==> config.mk <==
export PLATFORM = asap7
export DESIGN_NAME = mux_rr_sched
export DESIGN_NICKNAME = d
export VERILOG_FILES = /design/src/rtl/mux_sched_pkg.sv /design/src/rtl/mux_rr_sched_rr_pick.sv /design/src/rtl/mux_rr_sched.sv
export SDC_FILE = /design/constraint.sdc
export NUM_CORES = 1
export LEC_CHECK = 0
export BUFFER_PORTS_ARGS = -buffer_cell BUFx4_ASAP7_75t_R
export CAP_MARGIN = 10
export CORE_MARGIN = 3
export CORE_UTILIZATION = 48
export CORNER = BC
export CTS_BUF_LIST = BUFx4_ASAP7_75t_R
export DETAILED_ROUTE_END_ITERATION = 6
export GPL_TIMING_DRIVEN = 0
export PLACE_DENSITY = 0.7
export SLEW_MARGIN = 20
export SYNTH_ARGS = -nofsm -noshare
export SYNTH_HDL_FRONTEND = slang
export SYNTH_SLANG_ARGS = --single-unit
==> constraint.sdc <==
# times in ps, capacitances in fF
create_clock -name clk -period 310 [get_ports clk]
set_clock_uncertainty 5 [all_clocks]
set_input_delay 31 -clock clk [delete_from_list [all_inputs] [get_ports clk]]
set_output_delay 31 -clock clk [all_outputs]
set_load 2 [all_outputs]
==> src/rtl/mux_sched_pkg.sv <==
// -----------------------------------------------------------------------------
// mux_sched_pkg
// Shared types and constants for the round-robin mux scheduler.
//   state_e        : scheduler FSM states (IDLE, GRANT)
//   N              : requester count (fixed at 8 in this revision)
//   SEL_W          : width of the mux select / round-robin pointer
//   sel_to_onehot  : converts a select index into a one-hot grant vector
// -----------------------------------------------------------------------------
package mux_sched_pkg;

    localparam int N     = 8;
    localparam int SEL_W = 3;

    typedef enum logic {
        IDLE  = 1'b0,
        GRANT = 1'b1
    } state_e;

    function automatic logic [N-1:0] sel_to_onehot(input logic [SEL_W-1:0] sel);
        logic [N-1:0] oh;
        oh      = '0;
        oh[sel] = 1'b1;
        return oh;
    endfunction

endpackage

==> src/rtl/mux_rr_sched_rr_pick.sv <==
// -----------------------------------------------------------------------------
// rr_pick
// Combinational rotate-priority finder. Searches req starting at ptr+1 and
// wrapping around so that ptr itself is examined last.
// Ports:
//   req   [N-1:0]     in   request vector
//   ptr   [SEL_W-1:0] in   index granted last
//   win   [SEL_W-1:0] out  index of the first set request in search order
//   found             out  high when any request bit is set
// -----------------------------------------------------------------------------
module rr_pick
    import mux_sched_pkg::*;
(
    input  logic [N-1:0]     req,
    input  logic [SEL_W-1:0] ptr,
    output logic [SEL_W-1:0] win,
    output logic             found
);

    logic [SEL_W-1:0] idx;

    // Walk from the farthest candidate to the nearest so the nearest set
    // request is the last one written and therefore wins. The offset N
    // wraps to ptr itself in SEL_W-bit arithmetic.
    always_comb begin
        win   = '0;
        found = 1'b0;
        idx   = '0;
        for (int k = N; k >= 1; k--) begin
            idx = ptr + SEL_W'(k);
            if (req[idx]) begin
                win   = idx;
                found = 1'b1;
            end
        end
    end

endmodule

==> src/rtl/mux_rr_sched.sv <==
// -----------------------------------------------------------------------------
// mux_rr_sched
// Round-robin scheduler for an 8:1 mux. A requester holds the grant until it
// releases, drops its request or (optionally) hits the hold timeout; the next
// winner is granted on the same edge so there is no idle bubble.
//
// Optional feature: define MUX_RR_SCHED_TIMEOUT_EN to limit a grant to
// HOLD_MAX consecutive cycles and pulse to_evt when a grant ends that way.
// Without the macro there is no hold counter and to_evt is tied low.
//
// Parameters:
//   HOLD_MAX  max consecutive grant cycles with timeout enabled (1..15)
//   N         requester count, must be 8
// Ports:
//   clk       in   clock, rising edge
//   rst_n     in   asynchronous active-low reset
//   req [7:0] in   level-sensitive requests
//   rel       in   current grantee releases (only looked at while granted)
//   gnt [7:0] out  one-hot grant, zero when idle
//   s   [2:0] out  mux select, index of the granted requester
//   gnt_vld   out  high when gnt is non-zero
//   to_evt    out  one-cycle pulse when a grant ends by timeout
// -----------------------------------------------------------------------------
module mux_rr_sched
    import mux_sched_pkg::*;
#(
    parameter int HOLD_MAX = 4,
    parameter int N        = 8
) (
    input  logic             clk,
    input  logic             rst_n,
    input  logic [N-1:0]     req,
    input  logic             rel,
    output logic [N-1:0]     gnt,
    output logic [SEL_W-1:0] s,
    output logic             gnt_vld,
    output logic             to_evt
);

    generate
        if (N != mux_sched_pkg::N) begin : g_bad_n
            $error("mux_rr_sched: N must be 8 in this revision");
        end
        if (HOLD_MAX < 1 || HOLD_MAX > 15) begin : g_bad_hold
            $error("mux_rr_sched: HOLD_MAX must be in 1..15");
        end
    endgenerate

    state_e           state_q, state_d;
    logic [N-1:0]     gnt_q, gnt_d;
    logic [SEL_W-1:0] s_q, s_d;
    logic             gnt_vld_q, gnt_vld_d;
    logic [SEL_W-1:0] ptr_q, ptr_d;
    // arm_q blocks granting on the first edge after reset release, so the
    // earliest grant lands on the second rising edge.
    logic             arm_q;

    logic [SEL_W-1:0] win;
    logic             found;
    logic             tmo;
    logic             grant_end;
    logic             new_grant;
    logic             to_evt_d;

    rr_pick u_rr_pick (
        .req   (req),
        .ptr   (ptr_q),
        .win   (win),
        .found (found)
    );

`ifdef MUX_RR_SCHED_TIMEOUT_EN
    logic [3:0] cnt_q, cnt_d;
    logic       to_evt_q;

    assign tmo = (cnt_q == 4'(HOLD_MAX - 1));

    // Clears on a new grant, counts while granted, parks at the limit.
    always_comb begin
        cnt_d = cnt_q;
        if (new_grant) begin
            cnt_d = '0;
        end else if (state_q == GRANT && !tmo) begin
            cnt_d = cnt_q + 4'd1;
        end
    end

    always_ff @(posedge clk or negedge rst_n) begin
        if (!rst_n) begin
            cnt_q    <= '0;
            to_evt_q <= 1'b0;
        end else begin
            cnt_q    <= cnt_d;
            to_evt_q <= to_evt_d;
        end
    end

    assign to_evt = to_evt_q;
`else
    assign tmo    = 1'b0;
    assign to_evt = 1'b0;
`endif

    assign grant_end = (state_q == GRANT) && (rel || !req[s_q] || tmo);

    // Regrant search always starts after the last granted index, so a lone
    // releasing requester (rel/timeout with only req[s] set) wins again, while
    // a requester that dropped req[s] is naturally excluded.
    always_comb begin
        state_d   = state_q;
        gnt_d     = gnt_q;
        s_d       = s_q;
        gnt_vld_d = gnt_vld_q;
        ptr_d     = ptr_q;
        new_grant = 1'b0;
        to_evt_d  = 1'b0;

        case (state_q)
            IDLE: begin
                if (arm_q && found) begin
                    new_grant = 1'b1;
                end
            end
            GRANT: begin
                if (grant_end) begin
                    to_evt_d = tmo && !rel;
                    if (found) begin
                        new_grant = 1'b1;
                    end else begin
                        state_d   = IDLE;
                        gnt_d     = '0;
                        gnt_vld_d = 1'b0;
                    end
                end
            end
            default: begin
                state_d   = IDLE;
                gnt_d     = '0;
                gnt_vld_d = 1'b0;
            end
        endcase

        if (new_grant) begin
            state_d   = GRANT;
            gnt_d     = sel_to_onehot(win);
            s_d       = win;
            gnt_vld_d = 1'b1;
            ptr_d     = win;
        end
    end

    always_ff @(posedge clk or negedge rst_n) begin
        if (!rst_n) begin
            state_q   <= IDLE;
            gnt_q     <= '0;
            s_q       <= '0;
            gnt_vld_q <= 1'b0;
            ptr_q     <= SEL_W'(N - 1);
            arm_q     <= 1'b0;
        end else begin
            state_q   <= state_d;
            gnt_q     <= gnt_d;
            s_q       <= s_d;
            gnt_vld_q <= gnt_vld_d;
            ptr_q     <= ptr_d;
            arm_q     <= 1'b1;
        end
    end

    assign gnt     = gnt_q;
    assign s       = s_q;
    assign gnt_vld = gnt_vld_q;

endmodule

==> flow_summary.toml, run 1 <==
[cts]
cts_tree = "built"
ctsResizeCount = 0
cts.path.max_buffers = 2
clk_latency_ps = 38
cts-htree-levels = 1
cts_root_buffer = "BUFx4"
path_clk_slew_ps = 15
cts_buffers = 3
cts_sinks = 17

[setup_path]
ff2ff_path_depth = 9
cp_data_required_time_ps = 340
cp-start-kind = "flop"
startpoint = "ptr_q[0]$_DFFE_PN1P_"
r2r_slack_ps = 14
r2r_end = "gnt[1]$_DFFE_PN0P_"
rr_startpoint = "ptr_q[0]$_DFFE_PN1P_"
crit_fanout = 10
end_kind = "flop"
criticalPathCategory = "reg2reg"
crit_arrival_ps = 325
critPathCapture = "gnt[1]$_DFFE_PN0P_"

[sta]
fin_crit_sh_pct = 95.5
fin_hold_ws_ps = 1.18
timing.fmax_ghz = 3.38
drv_slew = 0
hold_viol = 0
setup_violations = 0
rsz0062_at_grt = "false"
setup_tns_ps = 0
period_needed_ps = 296
maxSlewHeadroom_pct = 81.2
tightest_slew_ps = 60.3
layout_setup_ws_ps = 14.1

[place]
port-buffer-count = 22
place_area_um2 = 28.2
dp_hpwl_um = 452
pre_cts_slack_ps = 19.1
finalWeightedCongestion = 0.532

[grt]
grt_overflow = 0
grt_max_degree = 18
grt_pass1_wl_um = 884
track_usage_pct = 3.99
grt_pass1_vias = 1849

[floorplan]
ios = 24
die-area_um2 = 170
die_x_um = 13.0
start_util_pct = 50.5
row_count = 25
core_area_um2 = 47.0
dieHeight_um = 13.0

[finish]
regArea_um2 = 6.44
nets = 246
syn_to_final_growth_pct = 20.6
fill_cells = 299
multi_input_area_um2 = 14.9
diodes = 0
stdcell_area_um2 = 28.6
drive_gt1_share_pct = 41.0

[synthesis]
yosysUniqueCellTypes = 31
synth_area_leaders = "DFFASRHQNx1, OA211x2, OA21x2"
synth_area_leader_cell = "DFFASRHQNx1"
ys_async_sr_fraction_pct = 100
yosys.area_share.simple_pct = 17.9
yosys.area_share.xor_xnor_pct = 5.41
synth_top_area_share_pct = 27.1
synth_comb_area_leader = "compound AO/OA/AOI/OAI gates"
syn-cell-area_um2 = 23.7
yosysWarnings = 1
syn_avg_cell_area_um2 = 0.125
synth_compound_area_share_pct = 39.5
synthAdderAreaFrac_pct = 0
ys_ff_latch = 17
synth_cells = 190
synth_ff_type = "DFFASRHQNx1"
yosysSeqAreaShare_pct = 27.1

[drt]
antenna_left = 0
drt_iter0_markers = 62
wl_per_cell_um = 1.96
num_vias = 2010
firstDrtPassIters = 2
viasPerCell = 7.08
wirelength_um = 558
drcViolationCount = 0

[flow_run]
drv_cap = 0

[run_status]
status = "complete, no violations"

[hold_path]
hp-class = "in2async"
==> worst min path at each step <==
| stage | start | to | slack [ps] | cells after the start |
|---|---|---|---|---|
| after global placement | rst_n | gnt[5]$_DFFE_PN0P_ | 35 | 1 |
| after CTS | rst_n | gnt[4]$_DFFE_PN0P_ | 2 | 2 |
| after floorplan | rst_n | ptr_q[0]$_DFFE_PN1P_ | 0.2 | 0 |
| final | rst_n | gnt[0]$_DFFE_PN0P_ | 1 | 2 |
| after detailed placement | rst_n | gnt[4]$_DFFE_PN0P_ | 36 | 1 |
| after global routing | rst_n | gnt[3]$_DFFE_PN0P_ | 2 | 2 |
==> critical path, stage by stage (launching register included) <==
cell and delay, ps:
DFFASRHQNx1 62, INVx2 11, BUFx6f 17, OA211x2 32
OR3x1 31, OA211x2 32, OR3x1 21, AO21x1 18
AO32x1 33, AO32x1 26
==> cell usage after synthesis, types with 3 or more instances <==
cell type,number
AND2x2,6
AO21x1,12
AO32x1,9
AOI21x1,4
BUFx2,4
BUFx6f,3
DFFASRHQNx1,17
INVx1,25
NAND2x1,16
OA211x2,23
OA21x2,16
OAI21x1,11
OR2x2,3
OR3x1,11
OR4x1,3
XNOR2x2,6
==> metal layers <==
metal,track usage (%),routed length [um]
M2,7.84,191
M3,8.44,286
M4,1.89,60
M5,1.08,19
M6,0,0
M7,0,0
==> layout make-up <==
type                    count  share of cell area (%)
flip-flops and latches     17                    22.5
tie cells                  19                    2.90
plain buffers               9                    3.77
clock buffers               3                    1.07
multi-input cells         135                    52.1
repair buffers             23                    8.10
clock inverters             1                   0.204
well taps                  50                    5.09
inverters                  27                    4.23
==> sequential cells by signal, indices dropped and copies added, names as in the netlist <==
register / cells
ptr_q: 3
gnt: 8
arm_q: 1
state_q: 1
s: 3
gnt_vld: 1
==> cell families after synthesis <==
kind of cell	after synthesis
simple gates	45
buf+inv	36
compound gates	82
other cells	2
xor+xnor	8
flops	17
==> layout by cell type (no fill, tap or decap), drive strengths merged, types with 2 or more instances in the layout <==
master	n
AND2	6
AND3	2
AO21	12
AO32	9
AOI21	4
AOI221	2
BUF	35
DFFASRHQN	17
INV	28
NAND2	17
NOR3	2
OA21	16
OA211	23
OAI21	11
OAI22	2
OR2	3
OR3	11
OR4	3
TIEHI	18
XNOR2	6
XOR2	2
==> what timing repair did <==
action | in CTS | in global routing
hold buffers | 1 | 0
setup buffers | 0 | 0
endpoints found under the hold margin | 17 | 0
==> metrics by stage <==
step	std cells	utilization [%]
after floorplan	207	-
after global placement	279	59.9
after detailed placement	279	59.9
after CTS	284	60.9
after global routing	284	60.9
final	284	60.9
Power of run 1 is not shown: default switching activity piles up to over one toggle a cycle in this logic, so the estimate is an artifact.
==> inputs of run 2 (changes only) <==
Settings changed: BUFFER_PORTS_ARGS -buffer_cell BUFx4_ASAP7_75t_R to -buffer_cell BUFx2_ASAP7_75t_R.
==> flow_summary.toml, run 2 (synthesis gave the netlist of run 1 again) <==
[run_status]
status = "complete, no violations"

[drt]
wl_per_cell_um = 1.80
drt_iter0_markers = 46
drcViolationCount = 0
firstDrtPassIters = 2
viasPerCell = 6.58
wirelength_um = 512
num_vias = 1868
antenna_left = 0

[cts]
path_clk_slew_ps = 16
cts_root_buffer = "BUFx4"
cts.path.max_buffers = 2
clk_latency_ps = 38
cts_buffers = 3
cts_tree = "built"
cts_sinks = 17
cts-htree-levels = 1
cts_setup_buffers = 0

[sta]
setup_tns_ps = 0
period_needed_ps = 291
layout_setup_ws_ps = 18.6
timing.fmax_ghz = 3.43
hold_viol = 0
drv_slew = 0
tightest_slew_ps = 61.1
setup_violations = 0
fin_crit_sh_pct = 94.0
maxSlewHeadroom_pct = 80.9
rsz0062_at_grt = "false"

[setup_path]
crit_chain = "INVx2 -> BUFx6f -> OA211x2 -> OR3x1 -> OA211x2 -> OR3x1 -> AO21x1 -> AO32x1 -> AO32x1"
crit_arrival_ps = 321
end_kind = "flop"
criticalPathCategory = "reg2reg"
cpPeakStageDelay_ps = 60
cp-start-kind = "flop"
cp_data_required_time_ps = 339
crit_fanout = 10
startpoint = "ptr_q[0]$_DFFE_PN1P_"
rr_startpoint = "ptr_q[0]$_DFFE_PN1P_"
critPathSlowestCell = "DFFASRHQNx1"

[grt]
grt_max_degree = 18
grt_pass1_vias = 1775
grt_overflow = 0
grt_pass1_wl_um = 817
track_usage_pct = 3.66

[finish]
most-common-layout-cells = "BUFx2, INVx1, OA211x2"
drive_gt1_share_pct = 41.0
layout_commonest_cell = "BUFx2"
syn_to_final_growth_pct = 17.9
nets = 246
diodes = 0
largest_reg_flops = 8

[place]
pre_cts_slack_ps = 21.6
dp_hpwl_um = 423
finalWeightedCongestion = 0.532
port-buffer-count = 22

[floorplan]
ios = 24
row_count = 25
start_util_pct = 50.5
core_area_um2 = 47.0
die-area_um2 = 170
die_x_um = 13.0
dieHeight_um = 13.0

[hold_path]
hp-class = "in2async"

[flow_run]
drv_cap = 0
==> run 2: repair_timing <==
item,in CTS,in global routing
hold buffers,1,0
hold endpoints to repair,14,0
resized for setup,0,0
==> run 2: through the flow <==
step	std cells	hold slack [ps]	instance area, um^2	util [%]
after global routing	284	3.91	28.0	59.5
after global placement	279	33.4	27.5	58.6
after floorplan	207	0.208	24.5	-
after detailed placement	279	33.4	27.5	58.6
final	284	4.17	28.0	59.5
after CTS	284	4.70	28.0	59.5
==> run 2: critical path: cells and delay by family, from the launching register on <==
kind | cells | cell delay [ps]
simple gates | 2 | 52
flops | 1 | 60
compound gates | 5 | 141
buf+inv | 2 | 27
==> run 2: final cells by class <==
class	instances	area, um^2
Clock buffer	3	0.306
Clock inverter	1	0.0583
Buffer	9	1.08
Tap cell	50	1.46
Timing Repair Buffer	23	1.68
Inverter	27	1.21
Fill cell	308	19.0
Tie cell	19	0.831
Multi-Input combinational cell	135	14.9
Sequential cell	17	6.44
==> run 2: metal layers <==
layer	global-route usage, %	wire length (um)
M2	7.18	172
M3	7.79	258
M4	1.78	61
M5	0.916	19
M6	0	0
M7	0	0
==> run 2: final timing paths <==
path,end,cells past startpoint,slack [ps]
max in group asynchronous,ptr_q[1]$_DFFE_PN1P_,2,263
setup reg to reg,gnt[7]$_DFFE_PN0P_,9,19
hold / removal,gnt[5]$_DFFE_PN0P_,2,4
min in group clk,gnt[3]$_DFFE_PN0P_,4,34
setup / recovery,gnt[7]$_DFFE_PN0P_,9,19
hold reg to reg,gnt[0]$_DFFE_PN0P_,2,41
Power of run 2 is left out for the same reason.
==> inputs of run 3 (changes only) <==
Settings changed: CORE_UTILIZATION 48 to 40, PLACE_DENSITY 0.7 to default.
==> flow_summary.toml, run 3 (synthesis gave the netlist of run 1 again) <==
[floorplan]
die_x_um = 13.7
dieHeight_um = 13.7
row_count = 27
start_util_pct = 42.5
core_area_um2 = 55.9
ios = 24
die-area_um2 = 188

[hold_path]
hp-class = "in2async"

[cts]
cts_sinks = 17
cts_buffers = 3
clk_latency_ps = 38
cts.path.max_buffers = 2
cts_tree = "built"
path_clk_slew_ps = 16
cts-htree-levels = 1
cts_setup_buffers = 0
cts_root_buffer = "BUFx4"

[sta]
hold_viol = 0
tightest_slew_ps = 63.1
maxSlewHeadroom_pct = 80.3
fin_crit_sh_pct = 94.9
drv_slew = 0
rsz0062_at_grt = "false"
period_needed_ps = 294
setup_violations = 0
setup_tns_ps = 0
timing.fmax_ghz = 3.40

[place]
port-buffer-count = 22
finalWeightedCongestion = 0.527
dp_hpwl_um = 441
place_area_um2 = 27.7

[setup_path]
criticalPathCategory = "reg2reg"
end_kind = "flop"
crit_arrival_ps = 323
crit_fanout = 10
cp-start-kind = "flop"
ff2ff_path_depth = 9
cp_data_required_time_ps = 339

[grt]
grt_overflow = 0
grt_pass1_vias = 1759
grt_max_degree = 18
track_usage_pct = 3.35
grt_pass1_wl_um = 840

[drt]
num_vias = 1916
firstDrtPassIters = 3
drcViolationCount = 0
wirelength_um = 535
antenna_left = 0
drt_iter0_markers = 60
wl_m4_um = 56
m2_length_um = 200
viasPerCell = 6.65
wl_per_cell_um = 1.86
routed-wl-m3_um = 263

[finish]
nets = 246
layout_commonest_cell = "BUFx2"
diodes = 0
largest_reg_flops = 8
final_core_util_pct = 50.3
drive_gt1_share_pct = 41.0
stdcell_area_um2 = 28.1
syn_to_final_growth_pct = 18.6
most-common-layout-cells = "BUFx2, INVx1, OA211x2"

[flow_run]
drv_cap = 0

[run_status]
status = "complete, no violations"
run 3: changes by cell type in the layout (fill, tap and decap cells not counted):
cell   delta
BUFx4     +1
INVx2     -1
run 3: final cells by class:
class	count	area (um^2)
clock buffer	4	0.408
buffer	9	1.08
timing repair buffer	23	1.68
inverter	27	1.21
fill	352	27.8
tap	54	1.57
tie	19	0.831
sequential	17	6.44
multi-input combinational	135	14.9
run 3: path summary, 6_finish.rpt:
check                                        to            startpoint  slack, ps
max                          gnt[5]$_DFFE_PN0P_  ptr_q[0]$_DFFE_PN1P_         16
min                           state_q$_DFF_PN0_                 rst_n          3
max reg2reg                  gnt[5]$_DFFE_PN0P_  ptr_q[0]$_DFFE_PN1P_         16
min reg2reg                  gnt[1]$_DFFE_PN0P_    gnt[1]$_DFFE_PN0P_         41
max in group asynchronous  ptr_q[2]$_DFFE_PN1P_                 rst_n        263
min in group clk            gnt_vld$_DFFE_PN0P_                   rel         34
run 3: per-stage QoR:
stage                     hold WS, ps  setup slack (ps)  cells
after global routing             3.45              8.52    288
after floorplan                 0.208              40.9    207
after global placement           33.7              17.4    283
after detailed placement         34.1              18.2    283
after CTS                        4.94              15.9    288
final                            3.31              16.0    288
run 3: timing repair:
item / CTS / global route
gates resized for setup: 0 / 0
endpoints found under the setup margin: 0 / 0
endpoints found under the hold margin: 14 / 0
hold buffers: 1 / 0
run 3: worst max-delay path: stages, from the launching register on:
cell and delay (ps):
DFFASRHQNx1 61, INVx2 11, BUFx6f 17, OA211x2 32, OR3x1 31, OA211x2 33
OR3x1 21, AO21x1 18, AO32x1 33, AO32x1 26
run 3: metal layers:
layer  track usage (%)  vias up  part of all wire, %
M7                   0        -                    0
M6                   0        0                    0
M5               0.962        0                  2.8
M4                1.59       18                   10
M3                6.77       81                   49
M2                6.89     1062                   37
M1                   -      755                    -
Power of run 3 is left out for the same reason.
